The PDK used here is ASAP7 with modified .lib files: the timing, capacitance and power values were changed, while the .lef, .gds and wire RC files are unchanged. All results below are for the modified .lib, and differ from what the original PDK gives.

===== src/rtl/wb_arb_pkg.sv =====
// rtl/wb_arb_pkg.sv - shared state type and Wishbone cycle-type codes for the main-RAM arbiter
package wb_arb_pkg;

  typedef enum logic {
    ARB_IDLE  = 1'b0,
    ARB_GRANT = 1'b1
  } arb_state_t;

  localparam logic [2:0] CTI_CLASSIC = 3'b000;
  localparam logic [2:0] CTI_INCR    = 3'b010;
  localparam logic [2:0] CTI_EOB     = 3'b111;

endpackage


===== src/rtl/wb_arb_rr_pick.sv =====
// rtl/wb_arb_rr_pick.sv - combinational round-robin picker, searches from pointer+1 with wrap
module wb_arb_rr_pick #(
  parameter int N  = 3,
  parameter int IW = (N > 1) ? $clog2(N) : 1
) (
  input  logic [N-1:0]  i_req,
  input  logic [IW-1:0] i_ptr,
  output logic [N-1:0]  o_winner,
  output logic [IW-1:0] o_idx
);

  logic [N-1:0] w_mask;
  logic [N-1:0] w_src;
  logic         w_found;

  // Prefer requesters above the pointer; fall back to the lowest requester (the wrap-around)
  always_comb begin
    w_mask = '0;
    for (int j = 0; j < N; j++) begin
      w_mask[j] = (j > int'(i_ptr));
    end
    w_src    = (|(i_req & w_mask)) ? (i_req & w_mask) : i_req;
    o_winner = '0;
    o_idx    = '0;
    w_found  = 1'b0;
    for (int j = 0; j < N; j++) begin
      if (!w_found && w_src[j]) begin
        o_winner[j] = 1'b1;
        o_idx       = IW'(j);
        w_found     = 1'b1;
      end
    end
  end

endmodule


===== src/rtl/wb_mem_arbiter.sv =====
// rtl/wb_mem_arbiter.sv - round-robin Wishbone arbiter for main RAM; WB_MEM_ARBITER_TIMEOUT_EN adds a stall timeout
module wb_mem_arbiter
  import wb_arb_pkg::*;
#(
  parameter int NUM_MASTERS = 3,
  parameter int AW          = 32,
  parameter int DW          = 32
`ifdef WB_MEM_ARBITER_TIMEOUT_EN
  ,parameter int TIMEOUT_CYCLES = 1024
`endif
) (
  input  logic                          wb_clk_i,
  input  logic                          wb_rst_ni,
  input  logic [NUM_MASTERS*AW-1:0]     m_adr_i,
  input  logic [NUM_MASTERS*DW-1:0]     m_dat_i,
  input  logic [NUM_MASTERS*DW/8-1:0]   m_sel_i,
  input  logic [NUM_MASTERS-1:0]        m_we_i,
  input  logic [NUM_MASTERS-1:0]        m_cyc_i,
  input  logic [NUM_MASTERS-1:0]        m_stb_i,
  input  logic [NUM_MASTERS*3-1:0]      m_cti_i,
  input  logic [NUM_MASTERS*2-1:0]      m_bte_i,
  output logic [DW-1:0]                 m_dat_o,
  output logic [NUM_MASTERS-1:0]        m_ack_o,
  output logic [NUM_MASTERS-1:0]        m_err_o,
  output logic [NUM_MASTERS-1:0]        m_rty_o,
  output logic [AW-1:0]                 s_adr_o,
  output logic [DW-1:0]                 s_dat_o,
  output logic [DW/8-1:0]               s_sel_o,
  output logic                          s_we_o,
  output logic                          s_cyc_o,
  output logic                          s_stb_o,
  output logic [2:0]                    s_cti_o,
  output logic [1:0]                    s_bte_o,
  input  logic [DW-1:0]                 s_dat_i,
  input  logic                          s_ack_i,
  input  logic                          s_err_i,
  input  logic                          s_rty_i,
  output logic [NUM_MASTERS-1:0]        grant_o
);

  localparam int IW = (NUM_MASTERS > 1) ? $clog2(NUM_MASTERS) : 1;
  localparam int SW = DW / 8;

  arb_state_t             r_state, w_state_nxt;
  logic [NUM_MASTERS-1:0] r_grant, w_grant_nxt;
  logic [IW-1:0]          r_ptr, w_ptr_nxt;
  logic [NUM_MASTERS-1:0] w_winner;
  logic [IW-1:0]          w_win_idx;
  logic                   w_gnt_cyc;
  logic                   w_stb_raw;
  logic                   w_timeout;

  wb_arb_rr_pick #(.N(NUM_MASTERS), .IW(IW)) u_pick (
    .i_req    (m_cyc_i),
    .i_ptr    (r_ptr),
    .o_winner (w_winner),
    .o_idx    (w_win_idx)
  );

  assign w_gnt_cyc = |(m_cyc_i & r_grant);

  // State, grant and pointer registers; pointer starts at the last master so master 0 wins first
  always_ff @(posedge wb_clk_i or negedge wb_rst_ni) begin
    if (!wb_rst_ni) begin
      r_state <= ARB_IDLE;
      r_grant <= '0;
      r_ptr   <= IW'(NUM_MASTERS - 1);
    end else begin
      r_state <= w_state_nxt;
      r_grant <= w_grant_nxt;
      r_ptr   <= w_ptr_nxt;
    end
  end

  // Grant is taken in IDLE and held until the owner drops cyc, regardless of burst type
  always_comb begin
    w_state_nxt = r_state;
    w_grant_nxt = r_grant;
    w_ptr_nxt   = r_ptr;
    case (r_state)
      ARB_IDLE: begin
        if (|m_cyc_i) begin
          w_grant_nxt = w_winner;
          w_ptr_nxt   = w_win_idx;
          w_state_nxt = ARB_GRANT;
        end
      end
      ARB_GRANT: begin
        if (!w_gnt_cyc) begin
          w_grant_nxt = '0;
          w_state_nxt = ARB_IDLE;
        end
      end
      default: begin
        w_grant_nxt = '0;
        w_state_nxt = ARB_IDLE;
      end
    endcase
  end

  // Request mux; a zero grant vector (IDLE or reset) drives every slave field to 0
  always_comb begin
    s_adr_o   = '0;
    s_dat_o   = '0;
    s_sel_o   = '0;
    s_we_o    = 1'b0;
    s_cyc_o   = 1'b0;
    w_stb_raw = 1'b0;
    s_cti_o   = '0;
    s_bte_o   = '0;
    for (int k = 0; k < NUM_MASTERS; k++) begin
      if (r_grant[k]) begin
        s_adr_o   = m_adr_i[k*AW +: AW];
        s_dat_o   = m_dat_i[k*DW +: DW];
        s_sel_o   = m_sel_i[k*SW +: SW];
        s_we_o    = m_we_i[k];
        s_cyc_o   = m_cyc_i[k];
        w_stb_raw = m_stb_i[k];
        s_cti_o   = m_cti_i[k*3 +: 3];
        s_bte_o   = m_bte_i[k*2 +: 2];
      end
    end
  end

`ifdef WB_MEM_ARBITER_TIMEOUT_EN
  localparam int CW = $clog2(TIMEOUT_CYCLES + 1);

  logic [CW-1:0] r_to_cnt;
  logic          w_resp;
  logic          w_stall;

  assign w_resp    = s_ack_i | s_err_i | s_rty_i;
  assign w_stall   = (r_state == ARB_GRANT) && w_stb_raw && !w_resp;
  // Fires on the TIMEOUT_CYCLES-th consecutive unanswered strobe
  assign w_timeout = w_stall && (r_to_cnt == CW'(TIMEOUT_CYCLES - 1));

  // Stall counter: restarts on any response, on a timeout, and whenever no grant is held
  always_ff @(posedge wb_clk_i or negedge wb_rst_ni) begin
    if (!wb_rst_ni) begin
      r_to_cnt <= '0;
    end else if ((r_state != ARB_GRANT) || w_resp || w_timeout) begin
      r_to_cnt <= '0;
    end else if (w_stall) begin
      r_to_cnt <= r_to_cnt + CW'(1);
    end
  end
`else
  assign w_timeout = 1'b0;
`endif

  assign s_stb_o = w_stb_raw & ~w_timeout;
  assign m_dat_o = s_dat_i;
  assign m_ack_o = r_grant & {NUM_MASTERS{s_ack_i}};
  assign m_err_o = r_grant & {NUM_MASTERS{s_err_i | w_timeout}};
  assign m_rty_o = r_grant & {NUM_MASTERS{s_rty_i}};
  assign grant_o = r_grant;

endmodule


===== config.mk =====
export PLATFORM = asap7
export DESIGN_NAME = wb_mem_arbiter
export DESIGN_NICKNAME = d
export VERILOG_FILES = /design/src/rtl/wb_arb_pkg.sv /design/src/rtl/wb_arb_rr_pick.sv /design/src/rtl/wb_mem_arbiter.sv
export SDC_FILE = /design/constraint.sdc
export NUM_CORES = 1
export LEC_CHECK = 0
export ABC_AREA = 0
export ABC_CLOCK_PERIOD_IN_PS = 315
export BC_NLDM_LIB_FILES = /design/modified/asap7sc7p5t_AO_RVT_FF_nldm_211120.lib /design/modified/asap7sc7p5t_INVBUF_RVT_FF_nldm_220122.lib /design/modified/asap7sc7p5t_OA_RVT_FF_nldm_211120.lib /design/modified/asap7sc7p5t_SIMPLE_RVT_FF_nldm_211120.lib /design/modified/asap7sc7p5t_SEQ_RVT_FF_nldm_220123.lib
export BUFFER_PORTS_ARGS = -buffer_cell BUFx3_ASAP7_75t_R
export CAP_MARGIN = 10
export CORE_AREA = 1 1 12.4 12.6
export CORNER = BC
export DETAILED_ROUTE_END_ITERATION = 6
export DIE_AREA = 0 0 13.4 13.6
export PLACE_DENSITY = 0.72
export SLEW_MARGIN = 20
export SYNTH_ARGS = -nofsm -noshare
export SYNTH_HDL_FRONTEND = slang
export SYNTH_SLANG_ARGS = --single-unit

===== constraint.sdc =====
# times in ps, capacitances in fF
create_clock -name wb_clk_i -period 315 [get_ports wb_clk_i]
set_input_delay 15.75 -clock wb_clk_i [delete_from_list [all_inputs] [get_ports wb_clk_i]]
set_output_delay 15.75 -clock wb_clk_i [all_outputs]
set_load 3 [all_outputs]

===== asap7_excerpts/config.mk =====
# Some lines of asap7/config.mk
# The design's config.mk overrides what is set with ?=.
export DONT_USE_CELLS          = *x1p*_ASAP7* *xp*_ASAP7*
export DONT_USE_CELLS          += SDF* ICG*
export PLACE_DENSITY ?= 0.60
export MIN_ROUTING_LAYER       ?= M2
export MIN_CLK_ROUTING_LAYER   ?= M4
export MAX_ROUTING_LAYER       ?= M7

===== asap7_excerpts/tech.lef =====
# Some lines of asap7/lef/asap7_tech_1x_201209.lef
LAYER M2
  TYPE ROUTING ;
  DIRECTION HORIZONTAL ;
  WIDTH 0.018 ;
  PITCH 0.045 0.036 ;
END M2
LAYER M3
  TYPE ROUTING ;
  DIRECTION VERTICAL ;
  PITCH 0.036 ;
  WIDTH 0.018 ;
END M3
LAYER M4
  TYPE ROUTING ;
  DIRECTION HORIZONTAL ;
  PITCH 0.048 ;
  WIDTH 0.024 ;
END M4
LAYER M5
  TYPE ROUTING ;
  DIRECTION VERTICAL ;
  PITCH 0.048 ;
  WIDTH 0.024 ;
END M5
LAYER M6
  TYPE ROUTING ;
  DIRECTION HORIZONTAL ;
  PITCH 0.064 ;
  WIDTH 0.032 ;
END M6
LAYER M7
  TYPE ROUTING ;
  DIRECTION VERTICAL ;
  PITCH 0.064 ;
  WIDTH 0.032 ;
  TYPE ROUTING ;
  DIRECTION VERTICAL ;
END M7
# Some lines of asap7/lef/asap7sc7p5t_28_R_1x_220121a.lef
SITE asap7sc7p5t
  CLASS CORE ;
  SIZE 0.054 BY 0.270 ;
END asap7sc7p5t

===== asap7_excerpts/setRC.tcl =====
# Some lines of asap7/setRC.tcl
# Resistance in kohm and capacitance in fF, per um of wire. Final timing uses extracted values instead.
set_layer_rc -layer M2 -resistance 4.62311E-02 -capacitance 1.84542E-01
set_layer_rc -layer M3 -resistance 3.63251E-02 -capacitance 1.53955E-01
set_layer_rc -layer M4 -resistance 2.03083E-02 -capacitance 1.89434E-01
set_layer_rc -layer M5 -resistance 1.93005E-02 -capacitance 1.71593E-01
set_layer_rc -layer M6 -resistance 1.18619E-02 -capacitance 1.76146E-01
set_layer_rc -layer M7 -resistance 1.25311E-02 -capacitance 1.47030E-01
set_wire_rc -signal -resistance 3.23151E-02 -capacitance 1.73323E-01
set_wire_rc -clock -resistance 5.13971E-02 -capacitance 1.44549E-01

===== asap7_excerpts/modified/cells.lib =====
/* modified .lib (not the original values) */
/* Excerpt of the modified library that the flow read. Cells: for some kinds of gate, the type with
   the most total area after synthesis of run 1. Some cells of the worst setup path after layout of
   run 1 are included. Some of that path's arcs have their delay table, with only the index points
   near the path's slews and loads. Where several tables fit an arc's edges, the slowest sets its
   delay; tables that set no delay on this path are left out. Further tables are examples, with
   their first few index points only. Units and nominal conditions, the same in each file, are given
   once. Everything else is left out. */
/* /design/modified/asap7sc7p5t_AO_RVT_FF_nldm_211120.lib (modified) */
library (asap7sc7p5t_AO_RVT_FF_nldm_211120) {
  delay_model : table_lookup;
  capacitive_load_unit (1,ff);
  leakage_power_unit : "1pW";
  time_unit : "1ps";
  voltage_unit : "1V";
  nom_voltage : 0.77;
  lu_table_template (delay_template_7x7_x1) {
    variable_1 : input_net_transition;
    variable_2 : total_output_net_capacitance;
  }
  power_lut_template (power_template_7x7_x1) {
    variable_1 : input_transition_time;
    variable_2 : total_output_net_capacitance;
  }
  cell (AO221x1_ASAP7_75t_R) {
    area : 0.1458;
    leakage_power () {
      value : 51.2385;
    }
    pin (Y) {
      direction : output;
      function : "(A1 * A2) + (B1 * B2) + (C)";
      timing () {
        related_pin : "B2";
        timing_sense : positive_unate;
        timing_type : combinational;
        when : "(A1 * !A2 * B1 * !C)";
        cell_rise (delay_template_7x7_x1) {
          index_1 ("5, 10, 20");
          index_2 ("0.72, 1.44, 2.88");
          values ( \
            "15.4368, 17.8329, 21.9356", \
            "16.2458, 18.6367, 22.7385", \
            "17.8609, 20.2377, 24.3717" \
          );
        }
      }
      internal_power () {
        related_pin : "C";
        when : "(!A1 * !A2 * !B1 * !B2)";
        rise_power (power_template_7x7_x1) {
          index_1 ("5, 10");
          index_2 ("0.72, 1.44");
          values ( \
            "0.115202, 0.119817", \
            "0.111822, 0.116221" \
          );
        }
      }
    }
    pin (A1) {
      direction : input;
      capacitance : 0.424762;
    }
    pin (A2) {
      direction : input;
      capacitance : 0.397072;
    }
    pin (B1) {
      direction : input;
      capacitance : 0.462052;
    }
    pin (B2) {
      direction : input;
      capacitance : 0.435445;
    }
    pin (C) {
      direction : input;
      capacitance : 0.432874;
    }
  }
}
/* /design/modified/asap7sc7p5t_INVBUF_RVT_FF_nldm_220122.lib (modified) */
library (asap7sc7p5t_INVBUF_RVT_FF_nldm_211120) {
  lu_table_template (delay_template_7x7_x1) {
    variable_1 : input_net_transition;
    variable_2 : total_output_net_capacitance;
  }
  cell (BUFx2_ASAP7_75t_R) {
    area : 0.0729;
    leakage_power () {
      value : 66.1037;
    }
    pin (Y) {
      direction : output;
      function : "A";
    }
    pin (A) {
      direction : input;
      capacitance : 0.525108;
    }
  }
  cell (BUFx6f_ASAP7_75t_R) {
    area : 0.1458;
    pin (Y) {
      direction : output;
      function : "A";
      timing () {
        related_pin : "A";
        timing_sense : positive_unate;
        timing_type : combinational;
        cell_rise (delay_template_7x7_x1) {
          index_1 ("80, 160");
          index_2 ("23.04, 46.08");
          values ( \
            "39.0457, 51.0748", \
            "45.9682, 58.1276" \
          );
        }
      }
    }
    pin (A) {
      direction : input;
      capacitance : 1.21318;
    }
  }
  cell (INVx1_ASAP7_75t_R) {
    area : 0.04374;
    leakage_power () {
      value : 17.2866;
    }
    pin (Y) {
      direction : output;
      function : "!A";
      timing () {
        related_pin : "A";
        timing_sense : negative_unate;
        timing_type : combinational;
        cell_rise (delay_template_7x7_x1) {
          index_1 ("20, 40");
          index_2 ("11.52, 23.04");
          values ( \
            "28.2595, 50.1898", \
            "33.4929, 55.5109" \
          );
        }
      }
    }
    pin (A) {
      direction : input;
      capacitance : 0.690553;
    }
  }
}
/* /design/modified/asap7sc7p5t_OA_RVT_FF_nldm_211120.lib (modified) */
library (asap7sc7p5t_OA_RVT_FF_nldm_211120) {
  lu_table_template (delay_template_7x7_x1) {
    variable_1 : input_net_transition;
    variable_2 : total_output_net_capacitance;
  }
  power_lut_template (power_template_7x7_x1) {
    variable_1 : input_transition_time;
    variable_2 : total_output_net_capacitance;
  }
  cell (OA21x2_ASAP7_75t_R) {
    area : 0.10206;
    leakage_power () {
      value : 91.1626;
    }
    pin (Y) {
      direction : output;
      function : "(A1 * B) + (A2 * B)";
      timing () {
        related_pin : "B";
        timing_sense : positive_unate;
        timing_type : combinational;
        when : "(A1 * !A2)";
        cell_rise (delay_template_7x7_x1) {
          index_1 ("5, 10, 20");
          index_2 ("1.44, 2.88, 5.76");
          values ( \
            "11.03, 12.7646, 15.7421", \
            "11.6543, 13.3878, 16.3656", \
            "12.8735, 14.6046, 17.5847" \
          );
        }
      }
      internal_power () {
        related_pin : "B";
        when : "(!A1 * A2)";
        rise_power (power_template_7x7_x1) {
          index_1 ("5, 10");
          index_2 ("1.44, 2.88, 5.76");
          values ( \
            "0.196779, 0.205885, 0.216033", \
            "0.191432, 0.199934, 0.210621" \
          );
        }
      }
    }
    pin (A1) {
      direction : input;
      capacitance : 0.513236;
    }
    pin (A2) {
      direction : input;
      capacitance : 0.538247;
    }
    pin (B) {
      direction : input;
      capacitance : 0.528146;
    }
  }
}
/* /design/modified/asap7sc7p5t_SIMPLE_RVT_FF_nldm_211120.lib (modified) */
library (asap7sc7p5t_SIMPLE_RVT_FF_nldm_250407) {
  lu_table_template (delay_template_7x7) {
    variable_1 : input_net_transition;
    variable_2 : total_output_net_capacitance;
  }
  power_lut_template (power_template_7x7) {
    variable_1 : input_transition_time;
    variable_2 : total_output_net_capacitance;
  }
  cell (AND2x2_ASAP7_75t_R) {
    area : 0.08748;
    cell_leakage_power : 68.5421;
    leakage_power () {
      value : 68.5421;
    }
    pin (Y) {
      direction : output;
      function : "(A * B)";
      timing () {
        related_pin : "B";
        timing_sense : positive_unate;
        timing_type : combinational;
        cell_rise (delay_template_7x7) {
          index_1 ("20, 40, 80");
          index_2 ("1.44, 2.88");
          values ( \
            "14.9392, 16.9386", \
            "17.76, 19.7998", \
            "21.4296, 23.5067" \
          );
        }
      }
      internal_power () {
        related_pin : "B";
        rise_power (power_template_7x7) {
          index_1 ("5, 10");
          index_2 ("1.44, 2.88, 5.76");
          values ( \
            "0.415781, 0.429666, 0.44303", \
            "0.409494, 0.421631, 0.436347" \
          );
        }
      }
    }
    pin (A) {
      direction : input;
      capacitance : 0.605114;
    }
    pin (B) {
      direction : input;
      capacitance : 0.617402;
    }
  }
  cell (NAND2x1_ASAP7_75t_R) {
    area : 0.08748;
    cell_leakage_power : 44.5439;
    leakage_power () {
      value : 44.5439;
    }
    pin (Y) {
      direction : output;
      function : "(!A) + (!B)";
      timing () {
        related_pin : "A";
        timing_sense : negative_unate;
        timing_type : combinational;
        cell_rise (delay_template_7x7) {
          index_1 ("5, 10, 20");
          index_2 ("0.72, 1.44, 2.88");
          values ( \
            "5.42846, 6.83004, 9.55451", \
            "6.57579, 7.98574, 10.7288", \
            "8.60601, 10.2836, 13.1348" \
          );
        }
      }
    }
    pin (A) {
      direction : input;
      capacitance : 1.0574;
    }
    pin (B) {
      direction : input;
      capacitance : 1.05894;
    }
  }
  cell (NOR3x1_ASAP7_75t_R) {
    area : 0.16038;
    cell_leakage_power : 44.1229;
    leakage_power () {
      value : 44.1229;
    }
    pin (Y) {
      direction : output;
      function : "(!A * !B * !C)";
      timing () {
        related_pin : "A";
        timing_sense : negative_unate;
        timing_type : combinational;
        cell_rise (delay_template_7x7) {
          index_1 ("5, 10");
          index_2 ("0.72, 1.44");
          values ( \
            "6.41812, 8.3928", \
            "7.72163, 9.72277" \
          );
        }
      }
    }
    pin (A) {
      direction : input;
      capacitance : 1.27735;
    }
    pin (B) {
      direction : input;
      capacitance : 1.24288;
    }
    pin (C) {
      direction : input;
      capacitance : 1.20791;
    }
  }
  cell (OR2x2_ASAP7_75t_R) {
    area : 0.08748;
    cell_leakage_power : 93.9831;
    leakage_power () {
      value : 93.9831;
    }
    pin (Y) {
      direction : output;
      function : "(A) + (B)";
      timing () {
        related_pin : "A";
        timing_sense : positive_unate;
        timing_type : combinational;
        cell_rise (delay_template_7x7) {
          index_1 ("5, 10");
          index_2 ("1.44, 2.88");
          values ( \
            "13.141, 15.3079", \
            "14.5768, 16.7381" \
          );
        }
      }
    }
    pin (A) {
      direction : input;
      capacitance : 0.522448;
    }
    pin (B) {
      direction : input;
      capacitance : 0.520558;
    }
  }
  cell (TIEHIx1_ASAP7_75t_R) {
    area : 0.04374;
    cell_leakage_power : 0.536205;
    leakage_power () {
      value : 0.536205;
    }
    pin (H) {
      direction : output;
      function : "1";
    }
  }
}
/* /design/modified/asap7sc7p5t_SEQ_RVT_FF_nldm_220123.lib (modified) */
library (asap7sc7p5t_SEQ_RVT_FF_nldm_220123) {
  lu_table_template (delay_template_7x7) {
    variable_1 : input_net_transition;
    variable_2 : total_output_net_capacitance;
  }
  cell (DFFASRHQNx1_ASAP7_75t_R) {
    area : 0.37908;
    leakage_power () {
      value : 186.858;
    }
    pin (QN) {
      direction : output;
      function : "IQN";
      timing () {
        related_pin : "CLK";
        timing_sense : non_unate;
        timing_type : rising_edge;
        cell_fall (delay_template_7x7) {
          index_1 ("5, 10");
          index_2 ("0.72, 1.44, 2.88, 5.76");
          values ( \
            "34.3311, 38.0143, 43.9512, 53.0065", \
            "35.7713, 39.4592, 45.3968, 54.4494" \
          );
        }
      }
    }
    pin (CLK) {
      direction : input;
      capacitance : 0.578625;
    }
    pin (D) {
      direction : input;
      capacitance : 0.716943;
    }
    pin (RESETN) {
      direction : input;
      capacitance : 0.923345;
    }
    pin (SETN) {
      direction : input;
      capacitance : 1.33913;
    }
    ff (IQN,IQNN) {
      clear : "!SETN";
      clocked_on : "CLK";
      next_state : "!D";
      preset : "!RESETN";
    }
  }
}

# results with the modified .lib
; Yosys cells after proc, flatten, opt, wreduce, memory -nomap -nowiden
; Cells that the tools add are included.
[totals]
ff_bits = 6
romBits = 0
ramBits = 0
latchBits = 0
out_inout_bits = 120
memories = 0
[op_classes]
magnitude_cmp = 2
mux = 37
shift = 0
n_eq_ne = 2
addsub = 0
div = 0
n_reduce_logical = 9
mul = 0
n_bitwise = 6
[ops]
columns = operator, count
row1 = $mux 32, 6
row2 = $mux 3, 6
row3 = $mux 1, 16
row4 = $and 3x3->3, 5
row5 = $mux 4, 3
row6 = $reduce_or 3->1, 3
row7 = $mux 2, 4
row8 = $pmux 3 s2, 1
row9 = $ne 2x2->1 const B, 2
row10 = $reduce_and 2->1, 2
row11 = $gt 1x2->1 const A, 1
row12 = $gt 2x2->1 const A, 1
row13 = $logic_and 1x1->1, 2
row14 = $logic_not 1->1, 2
row15 = $pmux 1 s2, 1
row16 = $not 1->1, 1

; Depth between registers and ports, before layout
; Gate-level depths: netlist of run 1.
[logic_depth]
ltp_word = 13
mapped_depth = 6
depth_no_buf = 4

; By module
; Synthesis of run 1 repeated with hierarchy kept, for this count alone.
[unflattened]
cells_unflattened = 275
hier_area_um2 = 30.953
[by_module_without_submodules]
columns = mod, area_each_um2, instances, seq_area_each_um2, cells_each
row1 = wb_mem_arbiter, 29.860, 1, 2.274, 263
row2 = wb_arb_rr_pick, 1.094, 1, 0.000, 12

; Worst setup path before layout of run 1
; Ideal clock, no wire load.
[synth_path]
path_type = reg2out
startpoint = register r_grant[1] (netlist: grant_o[1])
endpoint = output s_adr_o[15]
path_buffers = 3
path_stages_with_launch = 7
arrival_time_ps = 130.2
setup_slack_ps = 169.1
cell_sequence = DFFASRHQNx1 > BUFx6f > BUFx6f > BUFx6f > AND2x2 > AO221x1 > OA21x2
[synth_between]
elab_chain_cells = 2
[synth_rtl]
columns = element, line_no
row1 = start: declaration, wb_mem_arbiter.sv:45  ; logic [NUM_MASTERS-1:0] r_grant, w_grant_nxt;
row2 = start signal: assignment, wb_mem_arbiter.sv:70  ; r_grant <= w_grant_nxt;
row3 = $mux 32 (2 in a row), wb_mem_arbiter.sv:112  ; if (r_grant[k]) begin
row4 = end: declaration, wb_mem_arbiter.sv:26  ; output logic [AW-1:0] s_adr_o,
; Every way passes these cells.

; Final worst setup path of run 1
[layout_path]
startpoint = register r_grant[0] (netlist: grant_o[0])
endpoint = output s_dat_o[16]
[layout_between]
elab_chain_cells = 3
[layout_rtl]
columns = element, line_no
row1 = $mux 32 (3 in a row), wb_mem_arbiter.sv:112
row2 = end: declaration, wb_mem_arbiter.sv:27  ; output logic [DW-1:0] s_dat_o,
; Every way passes these cells.

; Use of the excerpt's cells after synthesis of run 1
[synth_cells_by_type]
columns = cell, count, area_um2
row1 = AO221x1, 76, 11.081
row2 = OA21x2, 75, 7.654
row3 = AND2x2, 86, 7.523
row4 = BUFx2, 69, 5.030
row5 = DFFASRHQNx1, 6, 2.274
row6 = BUFx6f, 5, 0.729
row7 = INVx1, 6, 0.262
row8 = NAND2x1, 3, 0.262
row9 = NOR3x1, 1, 0.160
row10 = OR2x2, 1, 0.087
row11 = TIEHIx1, 1, 0.044
row12 = types not in the excerpt (7), 18, 1.837
row13 = total, 347, 36.946

; Cell delays on the worst setup path of the routed design of run 1
; Extracted parasitics: loads include the wires, and delays are computed at the effective capacitance, not at the whole load.
[layout_launch]
path_type = reg2out
launch_clock_arrival_ps = 39.1
[layout_arcs]
columns = cell, arc, edge_in_out, input_wire_delay_ps, in_slew_ps, load_cap_fF, arc_delay_ps, out_arrival_ps
row1 = DFFASRHQNx1, CLK->QN, rise->fall, 0.0, 9.9, 1.89, 41.2, 80.3
row2 = INVx1, A->Y, fall->rise, 0.2, 20.8, 18.60, 37.4, 117.9
row3 = BUFx6f, A->Y, rise->rise, 2.9, 90.2, 34.36, 37.4, 158.2
row4 = AND2x2, B->Y, rise->rise, 20.0, 78.2, 0.62, 20.1, 198.3
row5 = AO221x1, B2->Y, rise->rise, 0.1, 6.4, 0.63, 15.4, 213.8
row6 = OA21x2, B->Y, rise->rise, 0.1, 10.8, 0.77, 10.9, 224.8
row7 = BUFx3, A->Y, rise->rise, 0.1, 6.8, 3.24, 16.3, 241.1
[layout_path_end]
arrival_time_ps = 241.4
required_ps = 299.2
setup_slack_ps = 57.8

# results with the modified .lib
==> results of run 1 <==
-- through the flow --
step                      hold WS [ps]  instances  cell area (um2)
final                             2.36        693             62.9
after global routing              3.60        693             62.9
after CTS                         2.35        693             62.9
after detailed placement          19.6        687             62.3
after global placement            19.0        687             62.3
after floorplan                  -8.49        352             37.2
-- cell usage in the layout (no fill, tap or decap), types with 2 or more instances in the layout --
cell / n
INVx1: 6
AO21x1: 8
OA21x2: 75
NAND2x1: 3
AO221x1: 76
DFFASRHQNx1: 6
AND2x2: 86
OAI21x1: 4
OAI22x1: 2
BUFx2: 3
TIEHIx1: 6
BUFx4: 3
BUFx3: 324
-- worst max-delay path: cells and delay by family, from the launching register on --
family	cells	cell delay, ps
buffers and inverters	3	91
DFF	1	41
AOI/OAI and AO/OA	2	26
and+or+nand+nor	1	20
-- Yosys cell counts (all sizes together) --
library cell and count:
AND2 86, OR3 1, NAND2 3, AO221 76
OAI21 4, INV 7, OA22 1, NOR3 1
AO21 8, OAI22 2, TIEHI 1, BUF 74
DFFASRHQN 6, OA21 75, OR2 1, AND3 1
-- sequential cells by signal, summed over array words and instances (netlist names) --
register / flops
r_ptr: 2
grant_o: 3
r_state: 1
-- power breakdown --
| part | total [mW] | internal, mW | switching, mW |
|---|---|---|---|
| Sequential | 0.0484 | 0.0340 | 0.0144 |
| Clock | 0.0389 | 0.0282 | 0.0107 |
| Combinational | 1.77 | 1.03 | 0.736 |
-- worst paths after layout --
check                      startpoint          end  slack (ps)  cells past startpoint
max                        grant_o[0]  s_dat_o[16]          58                      6
min                         wb_rst_ni      r_state           2                      3
max reg2reg                grant_o[0]   grant_o[0]         119                      5
min reg2reg                grant_o[0]   grant_o[0]          34                      1
max in group asynchronous   wb_rst_ni     r_ptr[1]         292                      3
min in group wb_clk_i      m_cyc_i[2]     r_ptr[1]           3                      4
-- layer usage --
layer  routed length, um  up-vias  track usage, %  part of all wire, %
M7                     0        -               0                    0
M6                    23        4            1.40                  1.4
M5                   224       22            6.60                   14
M4                   220      245            5.43                   14
M3                   623      471            17.4                   39
M2                   524     2256            20.0                   32
M1                     -     1801               -                    -
-- cells by family (layout without fill, tap and decap cells) --
| logic type | Yosys count | after routing | synth area share (%) |
|---|---|---|---|
| AO/OA/AOI/OAI | 166 | 166 | 55.1 |
| buffers and inverters | 81 | 338 | 16.5 |
| flip-flops | 6 | 6 | 6.16 |
| other | 1 | 6 | 0.118 |
| AND/OR/NAND/NOR | 93 | 93 | 22.2 |
-- cell type report --
cell class / count / area [um2]
repair buffers: 328 / 28.7
multi-input cells: 259 / 28.5
inverters: 7 / 0.321
tie cells: 6 / 0.262
well taps: 84 / 2.45
clock buffers: 3 / 0.306
fillers: 675 / 65.7
flip-flops and latches: 6 / 2.27
-- repair_timing --
action	in CTS	in global routing
endpoints found under the hold margin	7	0
endpoints found under the setup margin	0	0
hold buffers	3	0
==> summary.txt, run 1 <==
Synthesis
  – Ranking of synthesized cells by area: AO221x1 (30%), OA21x2 (21%), AND2x2 (20%)
  – Post-synthesis cell count: 347
  – Synthesized area: 36.9 um2
  – Sequential fraction of the synthesis area: 6.16%
  – Synthesis warning total: 1
  – Synth top area share: 30.0%
  – Unique masters post-synth: 18
  – Register bit count reported by yosys: 6
  – Biggest area consumer among synthesized cells: AO221x1
  – Mean post-synth cell area: 0.106 um2

STA
  – Slew HR: 47.9%
  – Post-Route Setup TNS: 0 ps
  – RSZ-0062 raised after global routing: no
  – Final worst path period share: 81.6%
  – Tmin final: 257 ps
  – PnR worst setup slack: 57.8 ps
  – FMAX: 3890 MHz
  – Max-slew violations: 0
  – Worst-Margin Slew: 167 ps
  – Clock skew: 1.06 ps
  – Final Hold Viols: 0
  – Final setup vio count: 0

Clock tree
  – Clock transition at path regs: 10 ps
  – CTS Buf Count: 3
  – H-tree lvl count: 1
  – Skew-Pair Late Insertion Delay: 39 ps
  – CTS sink count: 6
  – Clock root buffer: BUFx4
  – CTS tree: built
  – Postcts setup bufs: 0
  – CTS Buffer Depth: 2
  – Post_cts resized: 0

Critical path
  – Worst-path maximum fanout: 53
  – Crit start category: register
  – Critical path type: register to primary output
  – Worst Path Arrival: 241 ps
  – Slowest stage delay, CP: 41 ps
  – Crit end category: primary output
  – Slowest-stage cell, CP: DFFASRHQNx1
  – Critical Path, Cell by Cell: INVx1 -> BUFx6f -> AND2x2 -> AO221x1 -> OA21x2 -> BUFx3
  – Critical Path RT: 299 ps

Layout
  – Antenna diodes: 0
  – Layout area overhead: 70.2%
  – Fin util: 48.9%
  – Final nets: 876
  – Layout cell share with drive strength beyond 1: 81.3%

Floorplanning
  – Die Height: 13.6 um
  – DIE AREA: 182 um2
  – Die Wd: 13.4 um
  – Initial Util: 28.7%
  – Rows: 42
  – # IOs: 385
  – Core area: 129 um2

Placed design
  – Pre-CTS setup slack: 104 ps
  – DP HPWL: 1320 um
  – Final RePlAce weighted congestion: 0.563
  – # port buffers: 320

Power and ir drop
  – PwrDens: 29500 nW/um2
  – Overall power: 1.85 mW
  – Worst VDD drop: 8.88 mV
  – Leak pwr: 31.3 nW

Global route
  – GRT overflow: 0
  – Tot GR Track Use: 10.1%
  – Vias in the first global route: 4795
  – Largest net degree at the start of global routing: 82
  – First-pass GRT wire length: 2380 um

Detailed routing
  – Routed vias: 4799
  – DR iter-0 viols: 104
  – Wire per inst: 2.33 um
  – Post-Route WL: 1620 um
  – Routed Antenna Nets: 0
  – Via density: 6.92
  – Drt first pass iters: 4
  – Post-route DRC: 0

Worst hold path
  – Path category of the worst min-delay check: input pin to asynchronous set/reset pin

Run status
  – Status: finished, final reports clean

Run
  – Maximum capacitance violations: 0
No activity file was read; power rests on OpenSTA's default activity.
==> run 2, diff against run 1 <==
--- a/config.mk
+++ b/config.mk
@@ -5,16 +5,15 @@
 export SDC_FILE = /design/constraint.sdc
 export NUM_CORES = 1
 export LEC_CHECK = 0
-export ABC_AREA = 0
-export ABC_CLOCK_PERIOD_IN_PS = 315
+export ABC_AREA = 1
+export ABC_CLOCK_PERIOD_IN_PS = 210
 export BC_NLDM_LIB_FILES = /design/modified/asap7sc7p5t_AO_RVT_FF_nldm_211120.lib /design/modified/asap7sc7p5t_INVBUF_RVT_FF_nldm_220122.lib /design/modified/asap7sc7p5t_OA_RVT_FF_nldm_211120.lib /design/modified/asap7sc7p5t_SIMPLE_RVT_FF_nldm_211120.lib /design/modified/asap7sc7p5t_SEQ_RVT_FF_nldm_220123.lib
 export BUFFER_PORTS_ARGS = -buffer_cell BUFx3_ASAP7_75t_R
 export CAP_MARGIN = 10
-export CORE_AREA = 1 1 12.4 12.6
+export CORE_UTILIZATION = 33
 export CORNER = BC
 export DETAILED_ROUTE_END_ITERATION = 6
-export DIE_AREA = 0 0 13.4 13.6
-export PLACE_DENSITY = 0.72
+export PLACE_DENSITY = 0.81
 export SLEW_MARGIN = 20
 export SYNTH_ARGS = -nofsm -noshare
 export SYNTH_HDL_FRONTEND = slang
==> constraint.sdc (replaced) <==
# times in ps, capacitances in fF
create_clock -name wb_clk_i -period 210 [get_ports wb_clk_i]
set_input_delay 10.5 -clock wb_clk_i [delete_from_list [all_inputs] [get_ports wb_clk_i]]
set_output_delay 10.5 -clock wb_clk_i [all_outputs]
set_load 3 [all_outputs]
# results with the modified .lib
==> summary.txt, run 2 <==
Global route
  – Vias in the first global route: 5064
  – GRT overflow: 0
  – Tot GR Track Use: 10.7%
  – First-pass GRT wire length: 2360 um
  – Largest net degree at the start of global routing: 81

STA
  – Hold WS: 4.22 ps
  – RSZ-0062 raised after global routing: yes
  – Clock skew: 0.854 ps
  – Slew HR: 37.7%
  – Final worst path period share: 116%
  – PnR worst setup slack: -34.2 ps
  – Final setup vio count: 56
  – Tmin final: 244 ps
  – Final Hold Viols: 0
  – FMAX: 4100 MHz
  – Max-slew violations: 0
  – Worst-Margin Slew: 199 ps

Synthesis
  – Count leader, synth: INVx1
  – Async SR Flop Fraction: 100%
  – Biggest area consumer among synthesized cells: OA22x2
  – Register bit count reported by yosys: 6
  – Post-synthesis cell count: 424
  – Synthesis warning total: 1
  – Most frequent cells after synthesis: INVx1 (88), NAND2x1 (86), AO21x1 (76)
  – Unique masters post-synth: 19
  – Sequential fraction of the synthesis area: 5.65%
  – Synth top area share: 27.2%
  – Top FF cell, synth: DFFASRHQNx1
  – Ranking of synthesized cells by area: OA22x2 (27%), NAND2x1 (19%), AO21x1 (17%)
  – Synthesized area: 40.3 um2
  – Mean post-synth cell area: 0.0949 um2

Critical path
  – Critical path type: register to primary output
  – Family with the most delay on the worst path: buffers and inverters
  – Worst Path Arrival: 234 ps
  – CP Launch Point: grant_o[2]
  – Critical Path, Cell by Cell: BUFx5 -> NOR2x1 -> BUFx3
  – Slowest stage delay, CP: 44 ps
  – Crit start category: register
  – Worst-path maximum fanout: 80
  – Reg-to-Reg Start: grant_o[1]
  – Critical path buffers and inverters: 2
  – Crit end category: primary output
  – Critical Path RT: 200 ps
  – Slowest-stage cell, CP: DFFASRHQNx1

Floorplanning
  – Core area: 119 um2
  – # IOs: 385
  – Initial Util: 33.8%
  – Die Wd: 13.0 um
  – DIE AREA: 170 um2
  – Die Height: 13.0 um
  – Rows: 40

Clock tree
  – CTS sink count: 6
  – H-tree lvl count: 1
  – Clock transition at path regs: 11 ps
  – CTS tree: built
  – Clock root buffer: BUFx4
  – CTS Buf Count: 3
  – Skew-Pair Late Insertion Delay: 40 ps
  – CTS Buffer Depth: 2

Layout
  – Fillers: 627
  – Layout cell share with drive strength beyond 1: 60.2%
  – Max reg flops: 3
  – Final nets: 980
  – Layout area overhead: 68.6%
  – Most frequent cells in the layout: BUFx3 (330), INVx1 (88), NAND2x1 (86), AO21x1 (76), OA22x2 (75)
  – Antenna diodes: 0
  – Commonest non-fill, non-tap cell in the layout: BUFx3

Run status
  – Failing checks: setup timing
  – Status: complete, but fails checks

Detailed routing
  – Post-Route WL: 1640 um
  – M3 Wirelength: 670 um
  – Drt first pass iters: 2
  – Via density: 6.33
  – M4 Wirelength: 269 um
  – Routed vias: 5016
  – DR iter-0 viols: 76
  – Wire per inst: 2.07 um
  – DRT M2 WL: 459 um
  – Routed Antenna Nets: 0
  – Post-route DRC: 0

Placed design
  – Final RePlAce weighted congestion: 0.571
  – DP HPWL: 1380 um
  – # port buffers: 320

Run
  – Maximum capacitance violations: 0

Power and ir drop
  – Overall power: 2.84 mW
  – Leak pwr: 32.7 nW
  – Worst VDD drop: 20.8 mV
  – PwrDens: 41900 nW/um2

Worst hold path
  – Startpoint of the worst hold path: m_cyc_i[1]
  – Path category of the worst min-delay check: input pin to register
[run 2: changes by cell type after synthesis, sizes merged, moves of 5 or more]
cell,before,now
NOR2,0,10
INV,7,90
BUF,74,66
AND2,86,0
OA22,1,75
NAND2,3,86
AO221,76,0
OA21,75,0
OAI21,4,9
AO21,8,76
[run 2: final cells by class]
class,instances,area (um2),area share [%]
well taps,80,2.33,3.44
multi-input cells,261,27.7,40.9
repair buffers,347,31.0,45.6
flip-flops and latches,6,2.27,3.35
tie cells,6,0.262,0.387
inverters,90,3.99,5.88
clock buffers,3,0.306,0.451
[run 2: repair_timing]
| item | CTS | global route |
|---|---|---|
| setup endpoints to repair | 50 | 71 |
| gates resized for setup | 1 | 8 |
| pin swaps | 0 | 1 |
| cloned | 0 | 1 |
| hold buffers | 8 | 0 |
| hold endpoints to repair | 12 | 0 |
| setup buffers | 0 | 4 |
[run 2: kinds of logic after synthesis]
logic type,Yosys count,share of synthesized area [%]
AOI/OAI and AO/OA,163,47.3
buffers and inverters,156,25.3
DFF,6,5.65
other,1,0.109
and+or+nand+nor,98,21.6
[run 2: path summary, 6_finish.rpt]
path / to / slack (ps) / cells after the start
setup / recovery: m_err_o[2] / -34 / 3
hold / removal: grant_o[2] / 4 / 5
min in group asynchronous: r_state / 10 / 4
hold reg to reg: r_state / 38 / 1
setup reg to reg: grant_o[2] / 61 / 6
max in group asynchronous: r_ptr[1] / 179 / 4
[run 2: power by group]
part,internal [mW],leakage [nW],switching (mW)
clock,0.0423,0.174,0.0176
sequential,0.0512,0.653,0.0235
combinational,1.53,31.9,1.18
[run 2: metal layers]
metal  GRT usage, %  share of wire [%]  vias up
M4             4.86                 16      236
M5             6.59                 13       34
M3             19.6                 41      476
M6             1.66                1.5        2
M1                -                  -     1930
M7                0                  0        -
M2             21.0                 28     2338
[run 2: through the flow]
| step | instances | setup WS, ps | utilization (%) | TNS (ps) | area (um2) |
|---|---|---|---|---|---|
| 2_1_floorplan | 429 | 60.9 | - | 0 | 40.5 |
| 3_3_place_gp | 777 | 39.6 | 55.7 | 0 | 66.2 |
| 3_5_place_dp | 777 | 37.6 | 55.7 | 0 | 66.2 |
| 4_1_cts | 788 | -0.988 | 56.4 | -2.22 | 67.1 |
| 5_1_grt | 793 | -0.725 | 57.1 | -1.19 | 67.9 |
| 6_report | 793 | -34.2 | 57.1 | -911 | 67.9 |
[run 2: worst min-delay path, stage by stage]
cell and delay [ps]:
BUFx2 11, BUFx3 16, OAI21x1 5, NAND2x1 8, OAI21x1 4
==> run 3, diff against run 2 <==
--- a/config.mk
+++ b/config.mk
@@ -13,7 +13,7 @@
 export CORE_UTILIZATION = 33
 export CORNER = BC
 export DETAILED_ROUTE_END_ITERATION = 6
-export PLACE_DENSITY = 0.81
+export PLACE_DENSITY = 0.91
 export SLEW_MARGIN = 20
 export SYNTH_ARGS = -nofsm -noshare
 export SYNTH_HDL_FRONTEND = slang
# results with the modified .lib
==> summary.txt, run 3 (synthesized netlist as in run 2, its figures left out) <==
Detailed routing
  – Wire per inst: 2.07 um
  – M3 Wirelength: 669 um
  – Post-route DRC: 0
  – Post-Route WL: 1660 um
  – DR iter-0 viols: 63
  – M4 Wirelength: 295 um
  – DRT M2 WL: 506 um
  – Routed vias: 5088
  – Routed Antenna Nets: 0
  – Via density: 6.35
  – Drt first pass iters: 2

Clock tree
  – CTS sink count: 6
  – Clock root buffer: BUFx4
  – Clock transition at path regs: 10 ps
  – CTS Buffer Depth: 2
  – CTS Buf Count: 3
  – CTS tree: built
  – H-tree lvl count: 1
  – Skew-Pair Late Insertion Delay: 39 ps

Critical path
  – Slowest stage delay, CP: 44 ps
  – Crit start category: register
  – Critical path type: register to primary output
  – Slowest-stage cell, CP: DFFASRHQNx1
  – Critical Path RT: 200 ps
  – Worst Path Arrival: 197 ps
  – Worst-path maximum fanout: 52
  – Critical Path, Cell by Cell: INVx3 -> BUFx10 -> AO21x1 -> OA22x2 -> BUFx3
  – R2r worst-path depth: 7
  – Crit end category: primary output

Placed design
  – DP HPWL: 1360 um
  – Final RePlAce weighted congestion: 0.582
  – # port buffers: 320

Power and ir drop
  – Overall power: 2.90 mW
  – Leak pwr: 33.4 nW
  – Sequential power share: 2.7%
  – PwrDens: 42100 nW/um2
  – Pint: 1.66 mW
  – Psw: 1.23 mW
  – Worst VDD drop: 18.4 mV
  – Clk pwr share: 2.0%
  – Switching Share: 42.6%
  – Logic gate share of total power: 95.3%

Layout
  – Fillers: 618
  – Layout cell share with drive strength beyond 1: 60.5%
  – Most frequent cells in the layout: BUFx3 (334), INVx1 (89), NAND2x1 (86), AO21x1 (76), OA22x2 (75)
  – Final nets: 988
  – Layout area overhead: 70.9%
  – Commonest non-fill, non-tap cell in the layout: BUFx3
  – Antenna diodes: 0
  – Max reg flops: 3

Global route
  – Vias in the first global route: 5091
  – Tot GR Track Use: 10.9%
  – First-pass GRT wire length: 2400 um
  – GRT overflow: 0
  – Largest net degree at the start of global routing: 60

Floorplanning
  – Die Height: 13.0 um
  – Die Wd: 13.0 um
  – Rows: 40
  – DIE AREA: 170 um2
  – Initial Util: 33.8%
  – Core area: 119 um2
  – # IOs: 385

Run status
  – Status: finished, final reports clean

STA
  – Post-Route Setup TNS: 0 ps
  – FMAX: 4820 MHz
  – Slew HR: 75.1%
  – Final Hold Viols: 0
  – RSZ-0062 raised after global routing: no
  – Final setup vio count: 0
  – Clock skew: 0.883 ps
  – Tmin final: 207 ps
  – Worst-Margin Slew: 79.7 ps
  – Final worst path period share: 98.7%
  – Max-slew violations: 0

Run
  – Maximum capacitance violations: 0

Worst hold path
  – Hold depth: 5
  – Path category of the worst min-delay check: input pin to register
## run 3: cell types whose count changed in the layout (fill, tap and decap cells not counted)
cell and change:
BUFx4 +1, BUFx12f +1, BUFx3 +4, BUFx4f +2
INVx3 -1, INVx1 +1, BUFx6f -2, BUFx5 -1
INVx2 +1, BUFx10 +1, NOR2x2 +1
## run 3: worst max-delay path: cells and delay by family, from the launching register on
family	cells	cell delay, ps
AO/OA/AOI/OAI	2	39
buffers and inverters	3	51
flip-flops	1	44
## run 3: stage by stage
step                      cell area, um2  worst slack (ps)  cells  utilization (%)  hold slack (ps)
final                               68.8              2.67    801             57.8             4.96
after global routing                68.8             0.520    801             57.8             5.33
after CTS                           67.2             0.647    789             56.5             3.98
after detailed placement            65.9              20.8    773             55.4             14.1
after global placement              65.9              25.6    773             55.4             13.5
after floorplan                     40.5              60.9    429                -            -13.7
## run 3: area by class of cell
| type | count | area (um2) | share of cell area (%) |
|---|---|---|---|
| repair buffers | 353 | 31.7 | 46.1 |
| multi-input cells | 262 | 27.9 | 40.5 |
| inverters | 90 | 3.98 | 5.79 |
| well taps | 80 | 2.33 | 3.39 |
| flip-flops and latches | 6 | 2.27 | 3.31 |
| clock buffers | 3 | 0.306 | 0.445 |
| tie cells | 6 | 0.262 | 0.381 |
| repair inverters | 1 | 0.0437 | 0.0636 |
## run 3: power by group through the flow
| stage | Clock [mW] | Combinational, mW | Sequential, mW |
|---|---|---|---|
| final | 0.0582 | 2.76 | 0.0787 |
| after global routing | 0.0610 | 2.86 | 0.0806 |
| after CTS | 0.0588 | 2.66 | 0.0766 |
| after detailed placement | 0 | 2.62 | 0.0772 |
| after global placement | 0 | 2.61 | 0.0768 |
| after floorplan | 0 | 1.75 | 0.0735 |
## run 3: path summary, 6_finish.rpt
| check | start | slack (ps) | to |
|---|---|---|---|
| setup reg to reg | grant_o[0] | 61 | grant_o[2] |
| hold / removal | m_cyc_i[2] | 5 | r_ptr[1] |
| min in group asynchronous | wb_rst_ni | 12 | r_state |
| setup / recovery | grant_o[1] | 3 | s_dat_o[9] |
| max in group asynchronous | wb_rst_ni | 177 | r_ptr[1] |
| hold reg to reg | r_state | 39 | r_state |
## run 3: repair_timing
item | in CTS | in global routing
setup buffers | 4 | 7
cloned | 1 | 5
endpoints found under the setup margin | 68 | 65
hold buffers | 8 | 0
pin swaps | 1 | 3
hold endpoints to repair | 12 | 0
gates resized for setup | 1 | 11
## run 3: metal layers
metal  up-vias  global-route usage [%]
M7           -                       0
M6           2                    1.54
M5          42                    5.07
M4         192                    6.12
M3         502                    20.1
M2        2403                    21.4
M1        1947                       -
